==> src/rtl/multicycle_controller.sv <==
// Multicycle MIPS-subset control FSM: registered Moore control outputs,
// combinational PC enable and ALU-operation decode.
module multicycle_controller (
   input  logic       clk,
   input  logic       reset,
   input  logic [5:0] op,
   input  logic [5:0] funct,
   input  logic       zero,
   output logic       pcen,
   output logic       memwrite,
   output logic       irwrite,
   output logic       regwrite,
   output logic       alusrca,
   output logic       iord,
   output logic       memtoreg,
   output logic       regdst,
   output logic [1:0] alusrcb,
   output logic [1:0] pcsrc,
   output logic [2:0] alucontrol,
   output logic [3:0] state
);

   typedef enum logic [3:0] {
      FETCH   = 4'd0,  DECODE  = 4'd1,  MEMADR = 4'd2,  MEMRD  = 4'd3,
      MEMWB   = 4'd4,  MEMWR   = 4'd5,  RTYPEEX = 4'd6, RTYPEWB = 4'd7,
      BEQEX   = 4'd8,  ADDIEX  = 4'd9,  JEX    = 4'd10, ADDIWB = 4'd11
   } state_t;

   typedef struct packed {
      logic       pcwrite;
      logic       branch;
      logic       memwrite;
      logic       irwrite;
      logic       regwrite;
      logic       alusrca;
      logic       iord;
      logic       memtoreg;
      logic       regdst;
      logic [1:0] alusrcb;
      logic [1:0] pcsrc;
      logic [1:0] aluop;
   } ctrl_t;

   localparam logic [5:0] OP_LW = 6'b100011, OP_SW = 6'b101011, OP_R = 6'b000000,
                          OP_BEQ = 6'b000100, OP_ADDI = 6'b001000, OP_J = 6'b000010;

   function automatic state_t next_of(input state_t s, input logic [5:0] o);
      case (s)
         FETCH:   next_of = DECODE;
         DECODE:
            case (o)
               OP_LW, OP_SW: next_of = MEMADR;
               OP_R:         next_of = RTYPEEX;
               OP_BEQ:       next_of = BEQEX;
               OP_ADDI:      next_of = ADDIEX;
               OP_J:         next_of = JEX;
               default:      next_of = FETCH;
            endcase
         MEMADR:
            case (o)
               OP_LW:   next_of = MEMRD;
               OP_SW:   next_of = MEMWR;
               default: next_of = FETCH;
            endcase
         MEMRD:   next_of = MEMWB;
         RTYPEEX: next_of = RTYPEWB;
         ADDIEX:  next_of = ADDIWB;
         default: next_of = FETCH;
      endcase
   endfunction

   function automatic ctrl_t ctrl_of(input state_t s);
      ctrl_of = '0;
      case (s)
         FETCH:   begin ctrl_of.irwrite = 1'b1; ctrl_of.pcwrite = 1'b1; ctrl_of.alusrcb = 2'b01; end
         DECODE:  ctrl_of.alusrcb = 2'b11;
         MEMADR, ADDIEX: begin ctrl_of.alusrca = 1'b1; ctrl_of.alusrcb = 2'b10; end
         MEMRD:   ctrl_of.iord = 1'b1;
         MEMWR:   begin ctrl_of.iord = 1'b1; ctrl_of.memwrite = 1'b1; end
         MEMWB:   begin ctrl_of.regwrite = 1'b1; ctrl_of.memtoreg = 1'b1; end
         RTYPEEX: begin ctrl_of.alusrca = 1'b1; ctrl_of.aluop = 2'b10; end
         RTYPEWB: begin ctrl_of.regwrite = 1'b1; ctrl_of.regdst = 1'b1; end
         ADDIWB:  ctrl_of.regwrite = 1'b1;
         BEQEX:   begin
            ctrl_of.alusrca = 1'b1; ctrl_of.aluop = 2'b01;
            ctrl_of.pcsrc = 2'b01;  ctrl_of.branch = 1'b1;
         end
         JEX:     begin ctrl_of.pcsrc = 2'b10; ctrl_of.pcwrite = 1'b1; end
         default: ctrl_of = '0;
      endcase
   endfunction

   state_t st;
   ctrl_t  c;

   // Outputs are registered by decoding the state being entered, so they
   // stay pure functions of the current state without a decode stage.
   always_ff @(posedge clk or posedge reset) begin
      if (reset) begin
         st <= FETCH;
         c  <= ctrl_of(FETCH);
      end else begin
         st <= next_of(st, op);
         c  <= ctrl_of(next_of(st, op));
      end
   end

   always_comb begin
      alucontrol = 3'b010;
      case (c.aluop)
         2'b01: alucontrol = 3'b110;
         2'b10:
            case (funct)
               6'b100010: alucontrol = 3'b110;
               6'b100100: alucontrol = 3'b000;
               6'b100101: alucontrol = 3'b001;
               6'b101010: alucontrol = 3'b111;
               default:   alucontrol = 3'b010;
            endcase
         default: alucontrol = 3'b010;
      endcase
   end

   assign pcen     = c.pcwrite | (c.branch & zero);
   assign memwrite = c.memwrite;
   assign irwrite  = c.irwrite;
   assign regwrite = c.regwrite;
   assign alusrca  = c.alusrca;
   assign iord     = c.iord;
   assign memtoreg = c.memtoreg;
   assign regdst   = c.regdst;
   assign alusrcb  = c.alusrcb;
   assign pcsrc    = c.pcsrc;
   assign state    = st;

endmodule

==> config.mk <==
export PLATFORM = ihp-sg13g2
export DESIGN_NAME = multicycle_controller
export DESIGN_NICKNAME = d
export VERILOG_FILES = /design/src/rtl/multicycle_controller.sv
export SDC_FILE = /design/constraint.sdc
export NUM_CORES = 1
export LEC_CHECK = 0
export ABC_AREA = 1
export BUFFER_PORTS_ARGS = -buffer_cell sg13g2_buf_2
export CAP_MARGIN = 20
export CORE_AREA = 20 20 83 86
export CTS_BUF_LIST = sg13g2_buf_4
export CTS_CLUSTER_SIZE = 8
export DETAILED_ROUTE_END_ITERATION = 6
export DIE_AREA = 0 0 103 106
export PLACE_DENSITY = 0.83
export SLEW_MARGIN = 5
export SYNTH_ARGS = -nofsm -noshare
export SYNTH_HDL_FRONTEND = slang
export SYNTH_SLANG_ARGS = --single-unit
==> constraint.sdc <==
create_clock -name clk -period 0.9 [get_ports clk]
set_input_delay 0.135 -clock clk [delete_from_list [all_inputs] [get_ports clk]]
set_output_delay 0.135 -clock clk [all_outputs]
set_load 0.03 [all_outputs]
==> results of run 1 <==
-- sequential cells by signal, indices dropped and copies added (netlist names) --
register	count
iord	1
pcsrc	1
alusrcb	2
c	3
memtoreg	1
memwrite	1
irwrite	1
regwrite	1
regdst	1
state	4
alusrca	1
-- per-layer routing --
layer   track usage, %  wire length [um]  share of wire, %  up-vias
Metal1               -                 -                 -      505
Metal2            13.7              2050                56      387
Metal3            7.31              1520                42       20
Metal4           0.184                85               2.3        0
Metal5               0                 0                 0        -
-- cell families after synthesis --
| logic type | after synthesis | synth area share, % |
|---|---|---|
| and+or+nand+nor | 61 | 33.3 |
| buffers and inverters | 28 | 11.1 |
| DFF | 17 | 50.9 |
| AOI/OAI and AO/OA | 7 | 3.88 |
| xor gates and xnor gates | 1 | 0.887 |
-- cell type report --
type,instances,area [sq um]
Fill cell,195,1390
Clock buffer,5,72.6
Timing Repair Buffer,70,599
Inverter,24,154
Multi-Input combinational cell,69,697
Sequential cell,17,842
Clock inverter,3,16.3
-- power by group through the flow --
stage / Sequential, W / Clock (W) / Combinational [W]
6_report: 0.00128 / 0.000387 / 0.000811
5_1_grt: 0.00128 / 0.000438 / 0.000877
4_1_cts: 0.00128 / 0.000401 / 0.000757
2_1_floorplan: 0.00133 / 0 / 0.000376
3_5_place_dp: 0.00129 / 0 / 0.000697
3_3_place_gp: 0.00128 / 0 / 0.000670
-- layout by cell type, fill, tap and decap left out, types with 3 or more instances in the layout --
cell,count
nor2_1,6
nand2_2,8
a21oi_1,3
buf_4,6
nand2_1,12
dfrbpq_2,5
nand3_1,10
inv_1,18
buf_2,37
nor3_2,5
dfrbpq_1,12
buf_1,31
nor2_2,11
o21ai_1,3
inv_2,7
-- worst max-delay path, delay by kind of cell, from the launching register on --
family | cells | cell delay, ps
flops | 1 | 200
simple gates | 3 | 240
compound gates | 1 | 100
buf+inv | 1 | 140
-- through the flow --
| step | instance area [sq um] | worst slack [ps] | hold slack, ps |
|---|---|---|---|
| after floorplan | 1640 | 0.0855 | 271 |
| after global placement | 2110 | -36.7 | 352 |
| after detailed placement | 2110 | -96.4 | 365 |
| after CTS | 2310 | -109 | 252 |
| after global routing | 2380 | -187 | 267 |
| final | 2380 | -104 | 258 |
-- final timing paths --
path | start | end | slack (ps) | cells past startpoint
max | c[1]$_DFF_PP0_ | alucontrol[0] | -100 | 5
min reg2reg | state[0]$_DFF_PP0_ | memtoreg$_DFF_PP0_ | 470 | 4
min in group asynchronous | reset | state[1]$_DFF_PP0_ | 330 | 2
min | op[2] | alusrca$_DFF_PP0_ | 260 | 5
max reg2reg | state[3]$_DFF_PP0_ | c[14]$_DFF_PP1_ | -100 | 8
max in group asynchronous | reset | regwrite$_DFF_PP0_ | 210 | 4
-- timing repair --
item                                    4_1_cts  5_1_grt
endpoints found under the setup margin       10       13
gates resized for setup                      12       11
pin swaps                                     7        8
endpoints found under the hold margin         0        0
setup buffers                                 8        9
==> impl_results.md, run 1 <==
- Gr usage total: 5.05%
- Gpl congestion: 0.562
- Nets: 202
- Fmax: 0.996 GHz
- Row count: 16
- Area Overhead vs Synth: 45.5%
- Flop and latch count out of synthesis: 17
- Routed vias/inst: 4.85
- CTS Buf Count: 5
- Library cells used by synthesis: 18
- Synthesized cell area: 1640 sq um
- Critical path's largest stage delay: 200 ps
- Failing checks: setup timing
- Final setup skew: 4.97 ps
- Final setup viols: 12
- CTS clock-pin slew for the worst setup and hold paths: 40 ps
- CP Capture Type: primary output
- Slowest library cell on the worst path: dfrbpq_2
- First-pass GRT wire length: 5.79 mm
- Antenna viol nets, final: 0
- Synth area leaders: dfrbpq_1, nand2_1, nand3_1
- Seq/Total Area, Yosys: 50.9%
- Max-fanout violation count: 0
- Post-Route WL: 3.66 mm
- Sum Neg Setup Slack: -689 ps
- Gr ovfl total: 0
- Dpl hpwl: 2.89 mm
- # DRC: 0
- Internal power: 0.00178 W
- Actual slew at the worst max-slew pin: 219 ps
- Die ar.: 10900 sq um
- TritonCTS clock tree: done
- Buffers on Ports: 33
- # clock sinks: 17
- Total power: 0.00247 W
- Power Density: 1040 nW/um^2
- Endpoints failing hold: 0
- RSZ-0062 raised after global routing: yes
- DR iter-0 viols: 93
- Die Span Y: 106 um
- Root Driver: buf_4
- Critical path fanouts, max: 2
- Headroom to the max-slew limit: 91.3%
- Syn Nets: 129
- Layout cell share with drive strength beyond 1: 46.3%
- Later-pin clock latency in the skew report: 190 ps
- Max VDD drop: 9.75 mV
- Syn_area_per_cell: 14.4 sq um
- Top_reg_cell synth: dfrbpq_1
- Minimum clock period: 1000 ps
- Switching power: 0.000698 W
- Max_cap viols: 0
- Routed len/inst: 19.5 um
- Top-count cell post-synth: nand2_1
- Max-slew violation count: 0
- Combinational share of power: 32.8%
- Tapcells: 0
- I/O pin count: 34
- Placed cells: 168
- Min-Delay Path Class: in2reg
- Post-Synthesis Cells: 114
- Crit path kind: reg2out
- Status: finished, violations left
- Worst endpoint required time: 760 ps
- Antenna cells: 0
- Clock share of power: 15.7%
- Bufs on Longest Clock Path: 2
- Final worst slack: -104 ps
- Finished Layout Cells: 188
- Critical-path cell list: nand2_2, nor3_2, nand3_1, o21ai_1, buf_2
- Core box area: 3770 sq um
- Initial antenna violation count: 0
- CP Launch Type: register
- CTS HTree Levels: 2
- Vias in the first global route: 926
- Leakage: 105 nW
- Initial Util: 43.4%
- Sw frac: 28.2%
- # hold bufs at CTS: 0
- Largest net degree at the start of global routing: 9
- Final period utilization: 112%
- Largest area contributor in the netlist: dfrbpq_1
- Synth warnings: 1
- CP arrival: 870 ps
- Drt pass-1 iters: 4
- Share of the synthesized area in the top cell type: 50.9%
- Final Util: 63.1%
- Sequential power share: 51.6%
- Die X: 103 um
- Post-synth top cells: nand2_1, dfrbpq_1, inv_1
- Vias: 912
Power figures use the tool's default switching activity.
==> run 2: changes to the inputs <==
--- a/config.mk
+++ b/config.mk
@@ -8,12 +8,12 @@
 export ABC_AREA = 1
 export BUFFER_PORTS_ARGS = -buffer_cell sg13g2_buf_2
 export CAP_MARGIN = 20
-export CORE_AREA = 20 20 83 86
+export CORE_MARGIN = 20
+export CORE_UTILIZATION = 35
 export CTS_BUF_LIST = sg13g2_buf_4
 export CTS_CLUSTER_SIZE = 8
 export DETAILED_ROUTE_END_ITERATION = 6
-export DIE_AREA = 0 0 103 106
-export PLACE_DENSITY = 0.83
+export PLACE_DENSITY = 0.73
 export SLEW_MARGIN = 5
 export SYNTH_ARGS = -nofsm -noshare
 export SYNTH_HDL_FRONTEND = slang
==> run 2 against run 1 <==
Net effect:
- the flow still finishes with violations (setup timing)
- worst setup slack lost 42 ps
- largest cell class unchanged
- global-route usage shrank 0.43 points
- sequential power is essentially flat
- core utilization shrank 8.4 points
- largest power group unchanged
- critical endpoint is now alucontrol[2]
- non-clock buffer count grew 1
- critical path type unchanged
==> impl_results.md, run 2 (same netlist as run 1, synthesis figures left out) <==
- Status: finished, violations left
- Failing checks: setup timing
- Antenna cells: 0
- # clock sinks: 17
- Critical-path cell list: nand2_2, nor3_2, nand3_1, buf_1, o21ai_1, buf_2
- Vias in the first global route: 949
- Antenna viol nets, final: 0
- Final worst slack: -145 ps
- TritonCTS clock tree: done
- Area Overhead vs Synth: 46.3%
- Worst endpoint required time: 760 ps
- Hold WS: 198 ps
- Max-slew violation count: 0
- Routed vias/inst: 5.00
- Leakage: 139 nW
- CP Launch Type: register
- Max VDD drop: 6.59 mV
- DR iter-0 viols: 67
- Initial antenna violation count: 0
- Max_cap viols: 0
- CTS clock-pin slew for the worst setup and hold paths: 40 ps
- Crit path kind: reg2out
- Vias: 945
- Headroom to the max-slew limit: 91.3%
- CP Capture Type: primary output
- Root Driver: buf_4
- Routed len/inst: 20.8 um
- First-pass GRT wire length: 6.02 mm
- CTS HTree Levels: 2
- Final period utilization: 116%
- Min-Delay Path Class: in2async
- CP arrival: 910 ps
- Nets: 203
- Fillers: 259
- Gr usage total: 4.62%
- Tapcells: 0
- Critical path fanouts, max: 2
- Die X: 108 um
- Die ar.: 11700 sq um
- Later-pin clock latency in the skew report: 180 ps
- Actual slew at the worst max-slew pin: 219 ps
- Final Util: 54.7%
- Total power: 0.00252 W
- Power Density: 1050 nW/um^2
- Most common cell after layout, fill and taps aside: buf_2
- Bufs on Longest Clock Path: 2
- Die Span Y: 108 um
- Buffers on Ports: 33
- Max reg flops: 4
- Placed Area: 2110 sq um
- Commonest cells after routing, fill and taps aside: buf_2, buf_1, inv_1
- Minimum clock period: 1050 ps
- Fmax: 0.957 GHz
- Layout cell share with drive strength beyond 1: 47.6%
- Gpl congestion: 0.584
- I/O pin count: 34
- RSZ-0062 raised after global routing: yes
- Core box area: 4380 sq um
- Reg area: 842 sq um
- Critical path's largest stage delay: 190 ps
- Max-fanout violation count: 0
- Final setup viols: 13
- Gr ovfl total: 0
- Final instance area: 2400 sq um
- Row count: 17
- Drt pass-1 iters: 4
- Pre-CTS WS: -102 ps
- CTS Buf Count: 5
- Initial Util: 37.4%
- Largest net degree at the start of global routing: 9
- Slowest library cell on the worst path: dfrbpq_2
- # DRC: 0
- Final setup skew: 3.78 ps
- Dpl hpwl: 2.94 mm
- Post-Route WL: 3.92 mm
- Endpoints failing hold: 0
- Footprint of the multi-input gates: 700 sq um
- # hold bufs at CTS: 0
run 2: where the power goes:
group / switching [W] / internal [W]
registers: 0.0000434 / 0.00123
logic: 0.000493 / 0.000360
clock network: 0.000175 / 0.000214
run 2: metrics by stage:
step	cells	setup TNS (ps)
floorplan	114	0
global placement	170	-198
detailed placement	170	-498
CTS	188	-475
global route	189	-1880
finish	189	-933
run 2: worst paths after layout:
kind,startpoint,end,slack [ps],cells past startpoint
min reg2reg,state[3]$_DFF_PP0_,regdst$_DFF_PP0_,380,2
max reg2reg,state[2]$_DFF_PP0_,c[14]$_DFF_PP1_,-110,8
min,reset,c[1]$_DFF_PP0_,200,2
max in group asynchronous,reset,state[1]$_DFF_PP0_,410,3
min in group clk,op[2],alusrca$_DFF_PP0_,260,5
max,c[1]$_DFF_PP0_,alucontrol[2],-150,6
run 2: cell type report:
cell class                 count  area share, %
multi-input combinational     69           29.2
timing repair buffer          71           25.5
sequential                    17           35.2
clock inverter                 3          0.682
inverter                      24           6.44
clock buffer                   5           3.03
run 2: worst max-delay path, delay by kind of cell (launching register included):
kind,cells,cell delay [ps]
AND/OR/NAND/NOR,3,260
buffers and inverters,2,230
flip-flops,1,190
AO/OA/AOI/OAI,1,40
run 2: routing by layer:
| metal | vias to the layer above | routed length [um] | track usage [%] |
|---|---|---|---|
| Metal5 | - | 0 | 0 |
| Metal3 | 17 | 1550 | 6.24 |
| Metal2 | 421 | 2290 | 13.2 |
| Metal1 | 507 | - | - |
| Metal4 | 0 | 78 | 0 |
run 2: what timing repair did:
action                                  CTS  global route
endpoints found under the setup margin   12            15
resized for setup                        13            15
setup buffers                            12             6
endpoints found under the hold margin     0             0
pin swaps                                15            15
